[config.mk]
export PLATFORM = ihp-sg13g2
export DESIGN_NAME = rgb_pwm_driver
export DESIGN_NICKNAME = d
export VERILOG_FILES = /design/src/rtl/rgb_pwm_driver.sv
export SDC_FILE = /design/constraint.sdc
export NUM_CORES = 1
export LEC_CHECK = 0
export BUFFER_PORTS_ARGS = -buffer_cell sg13g2_buf_2
export CORE_AREA = 22 22 101 104
export DETAILED_ROUTE_END_ITERATION = 12
export DIE_AREA = 0 0 123 126
export GPL_TIMING_DRIVEN = 0
export PLACE_DENSITY = 0.77
export SYNTH_ARGS = -nofsm -noshare
export SYNTH_HDL_FRONTEND = slang
export SYNTH_SLANG_ARGS = --single-unit
export TNS_END_PERCENT = 1
[constraint.sdc]
create_clock -name clk -period 1.8 [get_ports clk]
set_input_delay 0.09 -clock clk [delete_from_list [all_inputs] [get_ports clk]]
set_output_delay 0.09 -clock clk [all_outputs]
set_load 0.01 [all_outputs]
[src/rtl/rgb_pwm_driver.sv]
// RGB565 to three-channel PWM LED driver with period-aligned shadow duties and a frame strobe.
// Define RGB_PWM_ACTIVE_LOW_EN for active-low (common-anode) LED pins; default is active-high.
module rgb_pwm_driver #(
    parameter int unsigned PRESCALE = 16
) (
    input  logic        clk,
    input  logic        rst_n,
    input  logic [15:0] rgb,
    input  logic        en,
    output logic        led_r,
    output logic        led_g,
    output logic        led_b,
    output logic        frame
);

    localparam int unsigned PreW = (PRESCALE > 1) ? $clog2(PRESCALE) : 1;
    localparam logic [PreW-1:0] PreMax = PreW'(PRESCALE - 1);

`ifdef RGB_PWM_ACTIVE_LOW_EN
    localparam logic LedOff = 1'b1;
`else
    localparam logic LedOff = 1'b0;
`endif

    typedef enum logic [0:0] {StIdle, StRun} state_e;

    state_e          state_q, state_d;
    logic [PreW-1:0] pre_q, pre_d;
    logic [5:0]      step_q, step_d;
    logic [5:0]      sh_r_q, sh_r_d;
    logic [5:0]      sh_g_q, sh_g_d;
    logic [5:0]      sh_b_q, sh_b_d;
    logic            led_r_q, led_r_d;
    logic            led_g_q, led_g_d;
    logic            led_b_q, led_b_d;
    logic            frame_q, frame_d;

    logic [5:0] duty_r, duty_g, duty_b;
    logic       tick;
    logic       wrap;

    // 5-bit channels replicate their MSB so full scale maps to 63.
    assign duty_r = {rgb[15:11], rgb[15]};
    assign duty_g = rgb[10:5];
    assign duty_b = {rgb[4:0], rgb[4]};

    assign tick = (pre_q == PreMax);
    assign wrap = tick && (step_q == 6'd63);

    always_comb begin
        state_d = en ? StRun : StIdle;
        pre_d   = pre_q;
        step_d  = step_q;
        sh_r_d  = sh_r_q;
        sh_g_d  = sh_g_q;
        sh_b_d  = sh_b_q;
        led_r_d = LedOff;
        led_g_d = LedOff;
        led_b_d = LedOff;
        frame_d = 1'b0;

        if (!en) begin
            // Idle tracks rgb continuously so the first run period uses the latest colour.
            pre_d  = '0;
            step_d = '0;
            sh_r_d = duty_r;
            sh_g_d = duty_g;
            sh_b_d = duty_b;
        end else begin
            if (tick) begin
                pre_d  = '0;
                step_d = step_q + 6'd1;
            end else begin
                pre_d  = pre_q + 1'b1;
            end
            if (wrap) begin
                sh_r_d = duty_r;
                sh_g_d = duty_g;
                sh_b_d = duty_b;
            end
            led_r_d = LedOff ^ (step_q < sh_r_q);
            led_g_d = LedOff ^ (step_q < sh_g_q);
            led_b_d = LedOff ^ (step_q < sh_b_q);
            frame_d = wrap || (state_q == StIdle);
        end
    end

    always_ff @(posedge clk or negedge rst_n) begin
        if (!rst_n) begin
            state_q <= StIdle;
            pre_q   <= '0;
            step_q  <= '0;
            sh_r_q  <= '0;
            sh_g_q  <= '0;
            sh_b_q  <= '0;
            led_r_q <= LedOff;
            led_g_q <= LedOff;
            led_b_q <= LedOff;
            frame_q <= 1'b0;
        end else begin
            state_q <= state_d;
            pre_q   <= pre_d;
            step_q  <= step_d;
            sh_r_q  <= sh_r_d;
            sh_g_q  <= sh_g_d;
            sh_b_q  <= sh_b_d;
            led_r_q <= led_r_d;
            led_g_q <= led_g_d;
            led_b_q <= led_b_d;
            frame_q <= frame_d;
        end
    end

    assign led_r = led_r_q;
    assign led_g = led_g_q;
    assign led_b = led_b_q;
    assign frame = frame_q;

endmodule

Word-level counts from Yosys, hierarchy flattened
Index checks and enable logic that the tools add are counted.
- flip-flop bits (word level): 33
- input port bits: 19
- output and inout bits: 4
- add/sub/neg operators: 2
- $lt $le $gt $ge: 3
- eq/ne operators: 4
- muxes and demuxes: 15
- bitwise gates (word level): 1
- reductions and logical operators: 2
- operators with widths (operator ; count):
    two-way mux 6 bit ; 8
    < comparator 6 bit ; 3
    two-way mux 4 bit ; 2
    adder 6 x 1 -> 6 bit, second input constant ; 1
    == test 6 bit, second input constant ; 1
    two-way mux 1 bit ; 5
    adder 4 x 1 -> 4 bit, second input constant ; 1
    == test 4 bit, second input constant ; 1
    != test 2 x 1 -> 1 bit, second input constant ; 2
    logical AND 1 bit ; 1
    logical OR 1 bit ; 1
    NOT 1 bit ; 1

Logic depth before layout (Yosys ltp)
Gate-level depths: netlist of the first run.
- word-level depth: 4
- gate-level depth with buffers: 6
- gate-level depth less buffers: 4

Least setup slack after synthesis of the first run
No wires, ideal clock.
- kind: register to register
- start: register pre_q[0]
- end: register sh_r_q[0]
- arrival time: 1001 ps
- data required time: 1678 ps
- setup slack: 678 ps
- stages on the path, launching flop included: 7
- clock period less this slack: 1122 ps
- cell sequence: dfrbpq_1 > and4_1 > buf_8 > nand4_1 > nand2_2 > buf_8 > mux2_1
- longest elaborated chain between the ends: 3
- ends and longest elaborated chain (what ; line ; text):
    start: declaration ; 28 ; logic [PreW-1:0] pre_q, pre_d;
    start signal: assignment ; 102 ; pre_q <= pre_d;
    == test 4 bit ; 47 ; assign tick = (pre_q == PreMax);
    logical AND 1 bit ; 48 ; assign wrap = tick && (step_q == 6'd63);
    != test 2 x 1 -> 1 bit (no source line) ; n/a ;
    end signal: assignment ; 104 ; sh_r_q <= sh_r_d;
    end: declaration ; 30 ; logic [5:0] sh_r_q, sh_r_d;
Every way passes these cells.
A chain may end at the register's enable or synchronous reset.

Worst setup path in the final report of the first run
- start: register step_q[1]
- end: register sh_g_q[4]
- longest elaborated chain between the ends: 3
- ends and longest elaborated chain (what ; line ; text):
    start: declaration ; 29 ; logic [5:0] step_q, step_d;
    start signal: assignment ; 103 ; step_q <= step_d;
    == test 6 bit ; 48 ;
    logical AND 1 bit ; 48 ;
    != test 2 x 1 -> 1 bit (no source line) ; n/a ;
    end signal: assignment ; 105 ; sh_g_q <= sh_g_d;
    end: declaration ; 31 ; logic [5:0] sh_g_q, sh_g_d;
Every way passes these cells.

==> results of run 1 <==
-- worst reg2reg max path, delay by kind of cell (launching register included) --
family	cells	stage delay, ns
buf+inv	4	0.57
flops	1	0.19
mux	1	0.22
simple gates	3	0.58
-- metrics by stage --
stage               cells  setup WS [ns]  area [µm²]
CTS                   171         0.1543        3075
finish                172         0.1527        3092
detailed placement    161         0.1645        2939
global route          172        0.03883        3092
floorplan             130         0.6776        2674
global placement      152         0.5902        2874
-- logic make-up after synthesis --
logic type / Yosys count / share of synthesized area [%]
flops: 31 / 56.79
compound gates: 17 / 6.506
simple gates: 45 / 15.40
buf+inv: 11 / 5.021
mux: 16 / 10.86
xor+xnor: 10 / 5.428
-- timing repair --
item,in CTS,in global routing
hold buffers,0,1
endpoints found under the hold margin,0,1
setup buffers,0,0
-- registers in the layout, summed over array words and instances, names as in the netlist --
| name | flops |
|---|---|
| step_q | 6 |
| led_r | 1 |
| led_g | 1 |
| frame | 1 |
| sh_b_q | 5 |
| state_q | 1 |
| sh_r_q | 5 |
| sh_g_q | 6 |
| pre_q | 4 |
| led_b | 1 |
-- final cells by class --
cell class                      instances  area, µm²
Fill cell                             375       3157
Sequential cell                        31       1519
Multi-Input combinational cell         88       1022
Timing Repair Buffer                   32      281.2
Clock buffer                            9      130.6
Buffer                                  5      101.6
Inverter                                6      32.66
Clock inverter                          1      5.443
-- routing by layer --
| metal | share of wire, % | vias to the layer above |
|---|---|---|
| Metal1 | - | 567 |
| Metal2 | 57 | 472 |
| Metal3 | 40 | 24 |
| Metal4 | 3.3 | 0 |
| Metal5 | 0 | - |
-- power by group through the flow --
stage               Clock (mW)  Combinational, mW  Sequential, mW
global placement             0             0.0856            1.00
CTS                      0.342             0.0958           0.995
floorplan                    0             0.0547           0.997
detailed placement           0             0.0945            1.00
finish                   0.336             0.0964           0.995
global route             0.371              0.104           0.998
-- synth_stat cells --
cell type	instances
a21oi_1	1
a221oi_1	2
a22oi_1	5
and2_1	2
and4_1	2
buf_1	1
buf_8	4
dfrbpq_1	31
inv_1	6
mux2_1	16
nand2_1	3
nand2_2	1
nand2b_1	11
nand3_1	4
nand3b_1	1
nand4_1	2
nor2_1	10
nor2b_1	4
nor3_1	1
nor4_1	4
o21ai_1	9
xnor2_1	5
xor2_1	5
-- path summary, 6_finish.rpt --
path,endpoint,cells past startpoint
min,sh_r_q[1],2
max,sh_g_q[4],8
max in group asynchronous,sh_g_q[0],4
min reg2reg,frame,1
min in group asynchronous,sh_g_q[5],2
max reg2reg,sh_g_q[4],8
==> results.tsv, run 1 <==
metric	value	unit
outcome	finished clean	
Die Y-Extent	126	µm
cell taking the most area after synthesis	dfrbpq_1	
crit-path leading delay family	simple AND/OR/NAND/NOR gates	
first-pass GRT wire length	7329	µm
Critical Path AT	1.75	ns
clock root cell	buf_4	
Die Area	15500	µm²
Slew Limit Fails	0	
maximum vdd drop	2.851	mV
core footprint	6249	µm²
P&R area growth vs syn	15.60	%
post_cts resized	0	
clock sink total	31	
tapcell count	0	
unrepaired setup endpoints after global routing	false	
n_diodes	0	
final core utilization	49.48	%
vias per inst	6.180	
final hold viol count	0	
Tot Pwr	1.428	mW
Layout Nets	192	
kind of critical path	flip-flop to flip-flop	
H-tree Lvls	3	
grt ovf	0	
CTS tree	done	
largest net degree at the start of global routing	9	
sw frac	15.22	%
syn_nets	149	
critical path endpoint category	flip-flop	
Comb power frac	6.8	%
Leak	211.8	nW
yosys warns	1	
CTS buffer count	9	
post-synth cell types	23	
worst slew pin tran	0.2430	ns
critical path buffer and inverter count	4	
setup TNS	0	ns
Iter 0 DRT Violations	36	
clock skew	0.005223	ns
pwr dens	461.7	nW/µm²
WL Metal4	153	µm
hpwl dp	3555	µm
routed wire length	4635	µm
final routed wire length divided by cell count	26.95	µm
Clock Tree Buf Depth	2	
maxcap violations	0	
crit path from	step_q[1]	
Metal3 usage	6.433	%
post-synthesis sequential area ratio	56.79	%
DIE WIDTH	123	µm
Metal2 usage	11.66	%
Sw Pwr	0.2172	mW
IO Pins	23	
CP max FO	8	
IO Port Bufs	22	
Mapped Area	2674	µm²
Post-DRT Antenna Nets	0	
Tmin final	1.647	ns
Worst slew margin	90.31	%
routing usage on Metal4	0	%
initial antenna violation count	0	
most frequent cells in the layout	dfrbpq_1 (31), buf_2 (22), mux2_1 (16)	
hold_sp	rgb[11]	
DRC errors left	0	
Synth top area share	56.79	%
drt pass-1 iters	4	
Fmax	0.6070	GHz
leading post-synthesis cells by cell area	dfrbpq_1 (57%), mux2_1 (11%), nand2b_1 (3.7%), buf_8 (3.5%), o21ai_1 (3.1%)	
share of layout cells above drive strength 1	20.93	%
final worst path period share	91.52	%
most common cell after layout, fill and taps aside	dfrbpq_1	
Initial Utilization	42.80	%
layer with the highest usage	Metal2	
gpl congestion	0.4895	
Reg clk slew, reported paths	0.04	ns
critical path's largest stage delay	0.22	ns
reg2reg start	step_q[1]	
worst hold margin	0.06170	ns
vias in the first global route	1127	
max-fanout violation count	0	
# rows	21	
HP Class	primary input to flip-flop	
Metal3 WL	1859	µm
worst path cell trace	buf_8 -> buf_1 -> and4_1 -> nand4_1 -> nand2_2 -> buf_8 -> buf_1 -> mux2_1	
Required @ worst endpoint	1.90	ns
Critical Path Source Type	flip-flop	
power share of the clock group	23.5	%
Yosys reg bits	31	
Synth Instances	130	
R2R setup slack	0.15	ns
Worst-Skew Late Latency	0.22	ns
Slowest-stage cell, CP	and4_1	
total track usage	4.341	%
Internal Pwr Total	1.210	mW
via count	1063	
Flop pwr share	69.7	%
final setup fails	0	
syn_area_per_cell	20.57	µm²
wire length on Metal2	2622	µm
No activity file was read; power rests on OpenSTA's default activity.
==> run 2, diff against run 1 <==
--- a/config.mk
+++ b/config.mk
@@ -5,7 +5,7 @@
 export SDC_FILE = /design/constraint.sdc
 export NUM_CORES = 1
 export LEC_CHECK = 0
-export BUFFER_PORTS_ARGS = -buffer_cell sg13g2_buf_2
+export BUFFER_PORTS_ARGS = -buffer_cell sg13g2_buf_1
 export CORE_AREA = 22 22 101 104
 export DETAILED_ROUTE_END_ITERATION = 12
 export DIE_AREA = 0 0 123 126
==> run 2 against run 1 <==
  * Power shrank 0.68%
  * Sequential power barely moved
  * Routed wire length decreased by 3.4%
  * Clock skew hardly changed
==> results.tsv, run 2 (synthesized netlist as in run 1, its figures left out) <==
metric	value	unit
share of layout cells above drive strength 1	8.187	%
routed wire length	4479	µm
first-pass GRT wire length	7243	µm
Critical Path Source Type	flip-flop	
IO Port Bufs	22	
P&R area growth vs syn	13.50	%
via count	1038	
total track usage	4.236	%
drt pass-1 iters	4	
maxcap violations	0	
DIE WIDTH	123	µm
Metal3 WL	1834	µm
Layout Nets	191	
Sw Pwr	0.2137	mW
final setup fails	0	
Reg-to-Reg End	sh_r_q[2]	
Flop pwr share	70.2	%
Fmax	0.6047	GHz
Placed Cells incl. Taps	161	
core footprint	6249	µm²
Clock Tree Buf Depth	2	
largest net degree at the start of global routing	9	
DRC errors left	0	
initial antenna violation count	0	
vias per inst	6.070	
critical path endpoint category	flip-flop	
Required @ worst endpoint	1.89	ns
Post-CTS Setup Inserts	0	
pre-CTS setup slack	0.1763	ns
most frequent cells in the layout	buf_1 (32), dfrbpq_1 (31), mux2_1 (16)	
Die Area	15500	µm²
reg2reg start	step_q[1]	
setup TNS	0	ns
H-tree Lvls	3	
worst r2r path cells	8	
crit path to	sh_r_q[2]	
CTS buffer count	9	
final setup margin	0.1464	ns
power share of the clock group	23.6	%
kind of critical path	flip-flop to flip-flop	
pwr dens	467.1	nW/µm²
Iter 0 DRT Violations	42	
WL Metal4	112	µm
tapcell count	0	
grt ovf	0	
Worst slew margin	90.87	%
Slew Limit Fails	0	
hold path cells	1	
CTS tree	done	
worst slew pin tran	0.2289	ns
Die Y-Extent	126	µm
unrepaired setup endpoints after global routing	false	
Reg clk slew, reported paths	0.04	ns
FILL cells	362	
wire length on Metal2	2532	µm
post_cts resized	0	
vias in the first global route	1106	
clock skew	0.004902	ns
Initial Utilization	42.80	%
HP Class	primary input to flip-flop	
Tot Pwr	1.418	mW
Top Registers	sh_g_q (6), step_q (6)	
Critical Path AT	1.75	ns
gpl congestion	0.4896	
most common cell after layout, fill and taps aside	buf_1	
Comb power frac	6.2	%
Tmin final	1.654	ns
clock root cell	buf_4	
clock sink total	31	
# rows	21	
max-fanout violation count	0	
final worst path period share	91.87	%
outcome	finished clean	
Worst-Skew Late Latency	0.21	ns
R2R setup slack	0.15	ns
top layer in use	Metal4	
hpwl dp	3505	µm
final routed wire length divided by cell count	26.19	µm
final hold viol count	0	
n_diodes	0	
Leak	217.4	nW
crit path from	step_q[1]	
IO Pins	23	
sw frac	15.07	%
CP max FO	8	
maximum vdd drop	2.590	mV
hold_buf cts	0	
Post-DRT Antenna Nets	0	
Internal Pwr Total	1.204	mW
Finished Layout Cells	171	
[run 2: cell types whose count changed in the layout (fill, tap and decap cells not counted), sizes merged]
cell and delta:
dlygate4sd3 -1
[run 2: worst min-delay path by stage]
stage,start,end,slack (ns)
after floorplan,en,state_q,0.12
after global placement,state_q,frame,0.25
after detailed placement,state_q,frame,0.25
after CTS,en,state_q,0.04
after global routing,en,state_q,0.03
final,en,state_q,0.05
[run 2: per-stage QoR]
| stage | area (µm²) | util (%) | hold WS (ns) |
|---|---|---|---|
| after floorplan | 2674 | - | 0.1222 |
| after global placement | 2834 | 45.35 | 0.2451 |
| after detailed placement | 2899 | 46.40 | 0.2528 |
| after CTS | 3035 | 48.58 | 0.03713 |
| after global routing | 3035 | 48.58 | 0.02820 |
| final | 3035 | 48.58 | 0.05031 |
[run 2: per-layer routing]
layer   global-route usage [%]  vias to the layer above
Metal2                   11.14                      455
Metal3                   6.456                       23
Metal1                       -                      560
Metal4                       0                        0
Metal5                       0                        -
[run 2: critical path, cell delays in order, from the launching register on]
cell and delay (ns):
dfrbpq_1 0.19, buf_8 0.08, buf_1 0.16, and4_1 0.23, nand4_1 0.18, nand2_2 0.17, buf_8 0.11, buf_1 0.20
mux2_1 0.22
[run 2: area by class of cell]
| type | instances | area, µm² | share of cell area (%) |
|---|---|---|---|
| plain buffers | 5 | 101.6 | 3.347 |
| clock buffers | 9 | 130.6 | 4.304 |
| clock inverters | 1 | 5.443 | 0.1793 |
| inverters | 6 | 32.66 | 1.076 |
| multi-input cells | 88 | 1022 | 33.65 |
| flip-flops and latches | 31 | 1519 | 50.03 |
| repair buffers | 31 | 225.0 | 7.412 |
[run 2: power by group through the flow]
stage          sequential [mW]  clock [mW]  combinational (mW)
2_1_floorplan            0.997           0              0.0547
3_3_place_gp              1.00           0              0.0804
3_5_place_dp              1.00           0              0.0882
4_1_cts                  0.995       0.344              0.0888
5_1_grt                  0.997       0.379              0.0970
6_report                 0.995       0.335              0.0883
